**src/rtl/usart_echo_fifo.sv**
```systemverilog
// UART echo: 2-flop synchronised RX deserialiser -> DEPTH-entry FIFO -> TX serialiser.
// Optional parity bit enabled by defining USART_ECHO_PARITY_EN (PARITY_ODD selects odd/even).
module usart_echo_fifo #(
  parameter int DATA_BITS  = 8,
  parameter int DEPTH      = 16,
  parameter int PARITY_ODD = 0
) (
  input  logic                     comm_clock,
  input  logic                     reset_n,
  input  logic [11:0]              clocks_per_bit,
  input  logic                     echo_enable,
  input  logic                     clear_errors,
  input  logic                     rx_pin,
  output logic                     tx_pin,
  output logic [$clog2(DEPTH):0]   fifo_level,
  output logic                     overflow,
  output logic                     framing_error,
  output logic                     parity_error
);

  localparam int   AW   = $clog2(DEPTH);
  localparam int   IW   = $clog2(DATA_BITS);
  localparam logic PODD = (PARITY_ODD != 0);

  typedef enum logic [2:0] {
    RX_IDLE, RX_START, RX_DATA,
`ifdef USART_ECHO_PARITY_EN
    RX_PARITY,
`endif
    RX_STOP, RX_WAIT_HIGH
  } rx_state_t;

  typedef enum logic [2:0] {
    TX_IDLE, TX_START, TX_DATA,
`ifdef USART_ECHO_PARITY_EN
    TX_PARITY,
`endif
    TX_STOP
  } tx_state_t;

  logic [11:0] cpb;
  assign cpb = (clocks_per_bit < 12'd2) ? 12'd2 : clocks_per_bit;

  logic rx_meta, rxs, rxs_d;
  always_ff @(posedge comm_clock) begin
    if (!reset_n) begin
      rx_meta <= 1'b1;
      rxs     <= 1'b1;
      rxs_d   <= 1'b1;
    end else begin
      rx_meta <= rx_pin;
      rxs     <= rx_meta;
      rxs_d   <= rxs;
    end
  end

  rx_state_t            rx_state, rx_state_n;
  logic [11:0]          rx_cnt, rx_cnt_n, rx_cpb, rx_cpb_n;
  logic [IW-1:0]        rx_idx, rx_idx_n;
  logic [DATA_BITS-1:0] rx_shift, rx_shift_n;
  logic                 rx_push, push_n, fe_set;
`ifdef USART_ECHO_PARITY_EN
  logic                 rx_par_bad, rx_par_bad_n, pe_set;
`endif

  always_comb begin
    rx_state_n = rx_state;
    rx_cnt_n   = rx_cnt;
    rx_cpb_n   = rx_cpb;
    rx_idx_n   = rx_idx;
    rx_shift_n = rx_shift;
    push_n     = 1'b0;
    fe_set     = 1'b0;
`ifdef USART_ECHO_PARITY_EN
    rx_par_bad_n = rx_par_bad;
    pe_set       = 1'b0;
`endif
    case (rx_state)
      RX_IDLE: if (rxs_d && !rxs) begin
        rx_state_n = RX_START;
        rx_cnt_n   = (cpb >> 1) - 12'd1;
        rx_cpb_n   = cpb;
`ifdef USART_ECHO_PARITY_EN
        rx_par_bad_n = 1'b0;
`endif
      end
      RX_START: if (rx_cnt == '0) begin
        if (rxs) rx_state_n = RX_IDLE;
        else begin
          rx_state_n = RX_DATA;
          rx_cnt_n   = rx_cpb - 12'd1;
          rx_idx_n   = '0;
        end
      end else rx_cnt_n = rx_cnt - 12'd1;
      RX_DATA: if (rx_cnt == '0) begin
        rx_shift_n = {rxs, rx_shift[DATA_BITS-1:1]};
        rx_cnt_n   = rx_cpb - 12'd1;
        if (rx_idx == IW'(DATA_BITS - 1)) begin
`ifdef USART_ECHO_PARITY_EN
          rx_state_n = RX_PARITY;
`else
          rx_state_n = RX_STOP;
`endif
        end else rx_idx_n = rx_idx + 1'b1;
      end else rx_cnt_n = rx_cnt - 12'd1;
`ifdef USART_ECHO_PARITY_EN
      RX_PARITY: if (rx_cnt == '0) begin
        if ((^rx_shift ^ rxs) != PODD) begin
          rx_par_bad_n = 1'b1;
          pe_set       = 1'b1;
        end
        rx_cnt_n   = rx_cpb - 12'd1;
        rx_state_n = RX_STOP;
      end else rx_cnt_n = rx_cnt - 12'd1;
`endif
      RX_STOP: if (rx_cnt == '0) begin
        if (rxs) begin
`ifdef USART_ECHO_PARITY_EN
          push_n = !rx_par_bad;
`else
          push_n = 1'b1;
`endif
          rx_state_n = RX_IDLE;
        end else begin
          fe_set     = 1'b1;
          rx_state_n = RX_WAIT_HIGH;
        end
      end else rx_cnt_n = rx_cnt - 12'd1;
      RX_WAIT_HIGH: if (rxs) rx_state_n = RX_IDLE;
      default: rx_state_n = RX_IDLE;
    endcase
  end

  always_ff @(posedge comm_clock) begin
    if (!reset_n) begin
      rx_state <= RX_IDLE;
      rx_cnt   <= '0;
      rx_cpb   <= 12'd2;
      rx_idx   <= '0;
      rx_shift <= '0;
      rx_push  <= 1'b0;
`ifdef USART_ECHO_PARITY_EN
      rx_par_bad <= 1'b0;
`endif
    end else begin
      rx_state <= rx_state_n;
      rx_cnt   <= rx_cnt_n;
      rx_cpb   <= rx_cpb_n;
      rx_idx   <= rx_idx_n;
      rx_shift <= rx_shift_n;
      rx_push  <= push_n;
`ifdef USART_ECHO_PARITY_EN
      rx_par_bad <= rx_par_bad_n;
`endif
    end
  end

  // FIFO: rx_shift holds the frame unchanged during the push cycle, so it is the write data.
  logic [DATA_BITS-1:0] mem [DEPTH];
  logic [AW:0]          wptr, rptr;
  logic                 full, empty, pop, do_push, ov_set;
  logic [DATA_BITS-1:0] head;

  assign fifo_level = wptr - rptr;
  assign full       = (fifo_level == (AW+1)'(DEPTH));
  assign empty      = (fifo_level == '0);
  assign do_push    = rx_push && (!full || pop);
  assign ov_set     = rx_push && full && !pop;
  assign head       = mem[rptr[AW-1:0]];

  always_ff @(posedge comm_clock) begin
    if (!reset_n) begin
      wptr <= '0;
      rptr <= '0;
    end else begin
      if (do_push) wptr <= wptr + 1'b1;
      if (pop)     rptr <= rptr + 1'b1;
    end
  end

  always_ff @(posedge comm_clock) begin
    if (do_push) mem[wptr[AW-1:0]] <= rx_shift;
  end

  tx_state_t            tx_state, tx_state_n;
  logic [11:0]          tx_cnt, tx_cnt_n, tx_cpb, tx_cpb_n;
  logic [IW-1:0]        tx_idx, tx_idx_n;
  logic [DATA_BITS-1:0] tx_data, tx_data_n;
  logic                 tx_pin_n, can_pop;

  assign can_pop = !empty && echo_enable;

  always_comb begin
    tx_state_n = tx_state;
    tx_cnt_n   = tx_cnt;
    tx_cpb_n   = tx_cpb;
    tx_idx_n   = tx_idx;
    tx_data_n  = tx_data;
    pop        = 1'b0;
    case (tx_state)
      TX_IDLE: if (can_pop) begin
        pop        = 1'b1;
        tx_data_n  = head;
        tx_cpb_n   = cpb;
        tx_cnt_n   = cpb - 12'd1;
        tx_state_n = TX_START;
      end
      TX_START: if (tx_cnt == '0) begin
        tx_state_n = TX_DATA;
        tx_cnt_n   = tx_cpb - 12'd1;
        tx_idx_n   = '0;
      end else tx_cnt_n = tx_cnt - 12'd1;
      TX_DATA: if (tx_cnt == '0) begin
        tx_cnt_n = tx_cpb - 12'd1;
        if (tx_idx == IW'(DATA_BITS - 1)) begin
`ifdef USART_ECHO_PARITY_EN
          tx_state_n = TX_PARITY;
`else
          tx_state_n = TX_STOP;
`endif
        end else tx_idx_n = tx_idx + 1'b1;
      end else tx_cnt_n = tx_cnt - 12'd1;
`ifdef USART_ECHO_PARITY_EN
      TX_PARITY: if (tx_cnt == '0) begin
        tx_cnt_n   = tx_cpb - 12'd1;
        tx_state_n = TX_STOP;
      end else tx_cnt_n = tx_cnt - 12'd1;
`endif
      TX_STOP: if (tx_cnt == '0) begin
        if (can_pop) begin
          pop        = 1'b1;
          tx_data_n  = head;
          tx_cpb_n   = cpb;
          tx_cnt_n   = cpb - 12'd1;
          tx_state_n = TX_START;
        end else tx_state_n = TX_IDLE;
      end else tx_cnt_n = tx_cnt - 12'd1;
      default: tx_state_n = TX_IDLE;
    endcase

    // Output is registered from the next state so tx_pin is glitch-free.
    case (tx_state_n)
      TX_START:  tx_pin_n = 1'b0;
      TX_DATA:   tx_pin_n = tx_data_n[tx_idx_n];
`ifdef USART_ECHO_PARITY_EN
      TX_PARITY: tx_pin_n = ^tx_data_n ^ PODD;
`endif
      default:   tx_pin_n = 1'b1;
    endcase
  end

  always_ff @(posedge comm_clock) begin
    if (!reset_n) begin
      tx_state <= TX_IDLE;
      tx_cnt   <= '0;
      tx_cpb   <= 12'd2;
      tx_idx   <= '0;
      tx_data  <= '0;
      tx_pin   <= 1'b1;
    end else begin
      tx_state <= tx_state_n;
      tx_cnt   <= tx_cnt_n;
      tx_cpb   <= tx_cpb_n;
      tx_idx   <= tx_idx_n;
      tx_data  <= tx_data_n;
      tx_pin   <= tx_pin_n;
    end
  end

  always_ff @(posedge comm_clock) begin
    if (!reset_n) begin
      overflow      <= 1'b0;
      framing_error <= 1'b0;
    end else begin
      overflow      <= ov_set | (overflow & ~clear_errors);
      framing_error <= fe_set | (framing_error & ~clear_errors);
    end
  end

`ifdef USART_ECHO_PARITY_EN
  always_ff @(posedge comm_clock) begin
    if (!reset_n) parity_error <= 1'b0;
    else          parity_error <= pe_set | (parity_error & ~clear_errors);
  end
`else
  assign parity_error = 1'b0;
`endif

endmodule
```
**config.mk**
```make
export PLATFORM = ihp-sg13g2
export DESIGN_NAME = usart_echo_fifo
export DESIGN_NICKNAME = d
export VERILOG_FILES = /design/src/rtl/usart_echo_fifo.sv
export SDC_FILE = /design/constraint.sdc
export NUM_CORES = 1
export LEC_CHECK = 0
export BUFFER_PORTS_ARGS = -buffer_cell sg13g2_buf_2
export CELL_PAD_IN_SITES_DETAIL_PLACEMENT = 0
export CELL_PAD_IN_SITES_GLOBAL_PLACEMENT = 1
export CORE_UTILIZATION = 52
export CTS_CLUSTER_DIAMETER = 50
export DETAILED_ROUTE_END_ITERATION = 8
export GPL_TIMING_DRIVEN = 0
export PLACE_DENSITY = 0.85
export SLEW_MARGIN = 20
export SYNTH_ARGS = -nofsm -noshare
export SYNTH_HDL_FRONTEND = slang
export SYNTH_SLANG_ARGS = --single-unit
```
**constraint.sdc**
```tcl
create_clock -name comm_clock -period 2.44 [get_ports comm_clock]
set_input_delay 0.366 -clock comm_clock [delete_from_list [all_inputs] [get_ports comm_clock]]
set_output_delay 0.366 -clock comm_clock [all_outputs]
set_load 0.1 [all_outputs]
```
==> results.cfg, run 1 <==
[floorplanning]
start_util = 0.533
pin_count = 26
taps = 0
dieWidth_microns = 240
die_height_microns = 240
dieArea_sq_mm = 0.0576
num_rows = 53
core_area_sq_mm = 0.0410

[critical_path]
worstPathMaxFanout = 8
critical_path_arrival_ns = 2.43
cpLargestDelayFamily = simple AND/OR/NAND/NOR gates
crit_buf_inv = 4
cp_slowest_cell = a21oi_1
worstSetupStartpointType = flip-flop
cp_slowest_stage_delay_ns = 0.20
crit_chain = buf_4 -> nor2b_1 -> nand3_1 -> buf_1 -> and3_1 -> or3_1 -> a21oi_1 -> buf_2 -> buf_2 -> mux2_1 -> mux2_1 -> a221oi_1 -> a22oi_1
worstPathRequired_ns = 2.59
criticalPathCategory = reg -> reg
end_kind = flip-flop

[min_path]
hold_class = in -> reg

[final_layout]
fillerInstances = 1989
syn_to_final_growth_pct = 20.6
drive_gt1_frac = 0.0773
diodes = 0
final_area_sq_mm = 0.0263
layout.nets = 1510

[grt]
grtUsageTotal = 0.0988
grt_busiest_layer = Metal2
grt_overflow = 0
grt_max_degree = 9
grt_pass1_wl_mm = 65.6
antenna_found_initial = 0
grt_pass1_vias = 9303
grt_use_metal4 = 0.00265
grt_use_metal3 = 0.147
grt_util_metal2 = 0.258

[clock_network]
cts_tree = done
clk_path_buf_depth = 3
clock-root-buffer = buf_8
ctsHoldBuffers = 0
path_clk_slew_ns = 0.02
htreeDepth = 3
cts_buffers = 44
cts.sinks = 224
clk_latency_ns = 0.30

[synth]
synthCells = 1147
syn-cell-area_sq_mm = 0.0218
ys.flop_type = dfrbpq_1
synth_seq_cells = 224
yosys_warnings = 1
ys_types = 37
synth.avg_cell_area_sq_um = 19.0
yosysSeqAreaShare = 0.503

[route]
drc_errors = 0
wirelength_mm = 42.9
wire_per_inst_microns = 28.3
dr.pass1.iters = 4
ant_nets = 0
drt_iter0_markers = 591
viasPerCell = 6.07
vias = 9183

[timing]
setup_violations = 0
finalCritPeriodShare = 0.934
clock.fmax_ghz = 0.439
rsz0062_at_grt = false
slew-limit-headroom = 0.831
fin_tns_setup_ns = 0
drv_fanout = 0
layout_min_cycle_time_ns = 2.28
drv_slew = 0
setup_slack_ns = 0.160
worst_pin_slew_ns = 0.425
whs_ns = 0.226
fin_skew_ns = 0.00994
final_hold_viol_count = 0

[place]
dp_hpwl_mm = 31.9
postPlaceCellArea_sq_mm = 0.0240
globalplace.congestion = 0.450
pre_cts_ws_ns = 0.00122
numPortBuffers = 12

[pwr]
fin_total_pwr_w = 0.0106
irDropWorstVdd_mv = 4.91
p_per_area_mw_per_mm2 = 404
p_leak_nw = 1080

[status]
status = finished, final reports clean

[job]
max-cap-violations = 0
[layout by cell type (no fill, tap or decap), types with 2 or more instances in the layout]
cell,netlist,final
nor2_1,85,85
nor3_1,25,25
inv_4,0,2
nand3b_1,5,5
nand4_1,9,9
or4_1,5,5
a21o_1,3,3
a22oi_1,39,39
nand2b_1,36,36
tiehi,1,224
buf_8,0,14
nor4_1,11,11
buf_16,0,41
a21oi_2,1,2
inv_2,0,5
inv_1,25,30
a21oi_1,63,62
buf_2,18,34
xnor2_1,31,31
mux2_1,146,146
or3_1,4,4
a221oi_1,12,12
nor4_2,2,2
nand2_1,89,89
buf_1,89,150
nor2b_1,23,23
nand3_1,22,22
dfrbpq_1,224,224
and4_1,6,6
o21ai_1,60,60
xor2_1,22,22
and2_1,25,25
and3_1,3,3
nor3_2,3,3
or2_1,9,9
buf_4,9,9
mux4_1,36,36
nor2_2,3,3
[path summary, 6_finish.rpt]
check	start	end	cells past startpoint	slack [ns]
setup / recovery	rptr[0]$_SDFFE_PN0P_	tx_pin$_SDFF_PN1_	13	0.16
hold / removal	rx_pin	rx_meta$_SDFF_PN1_	2	0.23
setup reg to reg	rptr[0]$_SDFFE_PN0P_	tx_pin$_SDFF_PN1_	13	0.16
hold reg to reg	rx_meta$_SDFF_PN1_	rxs$_SDFF_PN1_	1	0.26
[timing repair]
| item | 4_1_cts | 5_1_grt |
|---|---|---|
| setup buffers | 0 | 1 |
| resized for setup | 0 | 5 |
| setup endpoints to repair | 0 | 78 |
[cell usage after synthesis, drive strengths merged (3+ instances only)]
| master | count | share of area |
|---|---|---|
| dfrbpq | 224 | 0.50 |
| mux2 | 146 | 0.12 |
| buf | 116 | 0.043 |
| nand2 | 90 | 0.030 |
| nor2 | 88 | 0.030 |
| a21oi | 64 | 0.027 |
| o21ai | 60 | 0.025 |
| a22oi | 39 | 0.019 |
| mux4 | 36 | 0.063 |
| nand2b | 36 | 0.015 |
| xnor2 | 31 | 0.021 |
| nor3 | 28 | 0.013 |
| and2 | 25 | 0.010 |
| inv | 25 | 0.0062 |
| nor2b | 24 | 0.010 |
| nand3 | 22 | 0.0091 |
| xor2 | 22 | 0.015 |
| nor4 | 13 | 0.0075 |
| a221oi | 12 | 0.0080 |
| nand4 | 9 | 0.0045 |
| or2 | 9 | 0.0037 |
| and4 | 6 | 0.0040 |
| nand3b | 5 | 0.0029 |
| or4 | 5 | 0.0033 |
| or3 | 4 | 0.0023 |
| a21o | 3 | 0.0017 |
| and3 | 3 | 0.0017 |
[cells by family (layout without fill, tap and decap cells)]
family,count (synthesis),in the layout,synth area share
AND/OR/NAND/NOR,367,367,0.147
flip-flops,224,224,0.503
multiplexers,182,182,0.184
AO/OA/AOI/OAI,178,178,0.0809
buffers and inverters,141,285,0.0493
XOR/XNOR,53,53,0.0352
other,2,225,0.000665
[layout make-up]
cell class                      count  area, sq um  area share
Sequential cell                   224        11000       0.417
Tie cell                          225         1630      0.0620
Inverter                           25          136     0.00517
Timing Repair Buffer               77          588      0.0223
Clock inverter                     12         85.3     0.00324
Buffer                            116          940      0.0357
Clock buffer                       55         2190      0.0832
Multi-Input combinational cell    780         9770       0.371
[registers in the layout (all words and copies together) (netlist names), 2 cells and up, named ones only]
| register | flops |
|---|---|
| mem | 128 |
| rx_cnt | 12 |
| rx_cpb | 12 |
| tx_cnt | 12 |
| tx_cpb | 12 |
| rx_shift | 8 |
| tx_data | 8 |
| rptr | 5 |
| wptr | 5 |
| rx_idx | 3 |
| rx_state | 3 |
| tx_idx | 3 |
| tx_state | 2 |
[routing by layer]
metal | share of wire | wire length (microns)
Metal5 | 0.00033 | 14
Metal4 | 0.041 | 1740
Metal3 | 0.41 | 17700
Metal2 | 0.55 | 23400
[per-stage QoR]
stage	instances	util
finish	1514	0.642
global route	1514	0.642
detailed placement	1446	0.586
CTS	1513	0.642
floorplan	1370	-
global placement	1382	0.575
[report_power, final]
| part | switching (W) | internal, W |
|---|---|---|
| Clock | 0.00126 | 0.00287 |
| Sequential | 0.0000482 | 0.00510 |
| Combinational | 0.000864 | 0.000482 |
| Total | 0.00217 | 0.00845 |
Note: power is estimated with default switching activity, not from simulation.
==> inputs of run 2 (changes only) <==
--- a/config.mk
+++ b/config.mk
@@ -8,11 +8,12 @@
 export BUFFER_PORTS_ARGS = -buffer_cell sg13g2_buf_2
 export CELL_PAD_IN_SITES_DETAIL_PLACEMENT = 0
 export CELL_PAD_IN_SITES_GLOBAL_PLACEMENT = 1
-export CORE_UTILIZATION = 52
+export CORE_UTILIZATION = 53
+export CTS_BUF_LIST = sg13g2_buf_8
 export CTS_CLUSTER_DIAMETER = 50
 export DETAILED_ROUTE_END_ITERATION = 8
 export GPL_TIMING_DRIVEN = 0
-export PLACE_DENSITY = 0.85
+export PLACE_DENSITY = 0.87
 export SLEW_MARGIN = 20
 export SYNTH_ARGS = -nofsm -noshare
 export SYNTH_HDL_FRONTEND = slang
==> run 2 against run 1 <==
Power shrank 15%. Critical path depth is 1 lower. Fmax down 1.9%. First-iteration DRC count increased by 11%. Global-route usage fell by 0.11 points. Clock skew increased by 0.0018 ns. Critical path type unchanged. Largest cell class unchanged.
==> results.cfg, run 2 (synthesis gave the netlist of run 1 again) <==
[status]
status = finished, final reports clean

[floorplanning]
core_area_sq_mm = 0.0406
start_util = 0.538
die_height_microns = 238
taps = 0
dieArea_sq_mm = 0.0566
dieWidth_microns = 238
pin_count = 26
num_rows = 53

[clock_network]
cts_buffers = 44
cts_tree = done
clk_path_buf_depth = 3
cts.sinks = 224
htreeDepth = 3
clock-root-buffer = buf_8
clk_latency_ns = 0.29
path_clk_slew_ns = 0.03

[final_layout]
largest_register_ffs = 128
drive_gt1_frac = 0.0767
syn_to_final_growth_pct = 16.1
layout.nets = 1510
fillerInstances = 2051
final_area_sq_mm = 0.0254
multi_input_area_sq_mm = 0.00978
seqCellArea_sq_mm = 0.0110
diodes = 0
mostFrequentLayoutCells = dfrbpq_1, tiehi, buf_1, mux2_1, nand2_1

[min_path]
hold_class = in -> reg

[critical_path]
worstPathMaxFanout = 8
crit_end = tx_pin$_SDFF_PN1_
cp_slowest_stage_delay_ns = 0.30
rrSetupSlack_ns = 0.12
end_kind = flip-flop
worstSetupStartpointType = flip-flop
crit_buf_inv = 5
criticalPathCategory = reg -> reg
cp_slowest_cell = mux4_1
worstPathRequired_ns = 2.59
crit_chain = buf_1 -> buf_2 -> buf_2 -> buf_2 -> buf_2 -> mux4_1 -> a22oi_1 -> nand2_1 -> mux2_1 -> a22oi_1 -> a21o_1 -> a22oi_1
critical_path_arrival_ns = 2.48
reg2reg_depth = 12
r2r-end = tx_pin$_SDFF_PN1_
cpLargestDelayFamily = buffers and inverters
cpMostUsedCell = buf_2
cp.depth = 12

[grt]
grt_pass1_wl_mm = 65.0
antenna_found_initial = 0
grtUsageTotal = 0.0976
grt_max_degree = 9
grt_overflow = 0
grt_pass1_vias = 9284

[timing]
layout_min_cycle_time_ns = 2.32
slew-limit-headroom = 0.776
setup_violations = 0
drv_fanout = 0
rsz0062_at_grt = false
fin_tns_setup_ns = 0
final_hold_viol_count = 0
finalCritPeriodShare = 0.953
worst_pin_slew_ns = 0.561
clock.fmax_ghz = 0.430
fin_skew_ns = 0.0117
drv_slew = 0

[pwr]
p_per_area_mw_per_mm2 = 358
p_leak_nw = 1080
irDropWorstVdd_mv = 13.0

[route]
viasPerCell = 6.03
wirelength_mm = 42.4
ant_nets = 0
drt_iter0_markers = 657
vias = 9113
wire_per_inst_microns = 28.0
metal2_length_mm = 23.5
drc_errors = 0
metal4_length_mm = 1.47
dr.pass1.iters = 5
wl_metal3_mm = 17.4

[place]
numPortBuffers = 12
dp_hpwl_mm = 31.4
postPlaceCellArea_sq_mm = 0.0240
globalplace.congestion = 0.468

[job]
max-cap-violations = 0
-- run 2: changes by cell type in the layout (fill, tap and decap cells not counted), sizes merged --
cell  before  now
buf      248  243
inv       37   40
-- run 2: stage by stage --
stage	total power [W]	setup slack (ns)	hold slack, ns	cells	util
finish	0.00908	0.115	0.245	1512	0.625
global placement	0.00641	0.119	0.256	1382	0.581
global route	0.00937	0.0168	0.218	1512	0.625
floorplan	0.00615	0.289	0.253	1370	-
detailed placement	0.00649	-0.187	0.257	1446	0.592
CTS	0.00908	0.0525	0.220	1511	0.624
-- run 2: layout make-up --
| type | count | area share |
|---|---|---|
| timing repair buffer | 77 | 0.0233 |
| multi-input combinational | 780 | 0.386 |
| tie | 225 | 0.0644 |
| sequential | 224 | 0.433 |
| buffer | 116 | 0.0371 |
| clock inverter | 15 | 0.00479 |
| inverter | 25 | 0.00537 |
| clock buffer | 50 | 0.0465 |
-- run 2: where the power goes --
part           internal, W  total, W  switching, W
combinational     0.000483   0.00133      0.000849
sequential         0.00509   0.00514     0.0000503
clock              0.00154   0.00261       0.00107
-- run 2: how the worst min path moves through the flow --
stage                                   from            endpoint  slack, ns  cells past startpoint
final                                 rx_pin  rx_meta$_SDFF_PN1_       0.24                      2
after global routing                  rx_pin  rx_meta$_SDFF_PN1_       0.22                      2
after CTS                             rx_pin  rx_meta$_SDFF_PN1_       0.22                      2
after detailed placement  rx_meta$_SDFF_PN1_      rxs$_SDFF_PN1_       0.26                      1
after global placement    rx_meta$_SDFF_PN1_      rxs$_SDFF_PN1_       0.26                      1
after floorplan           rx_meta$_SDFF_PN1_      rxs$_SDFF_PN1_       0.25                      1
-- run 2: per-layer routing --
metal / up-vias / global-route usage / part of all wire
Metal1: 4720 / - / -
Metal2: 4181 / 0.256 / 0.55
Metal3: 210 / 0.143 / 0.41
Metal4: 2 / 0.00480 / 0.035
Metal5: - / 0 / 0.00017
-- run 2: timing repair --
action	CTS	global route
pin swaps	0	1
setup endpoints to repair	1	84
hold buffers	0	0
setup buffers	0	1
gates resized for setup	2	4
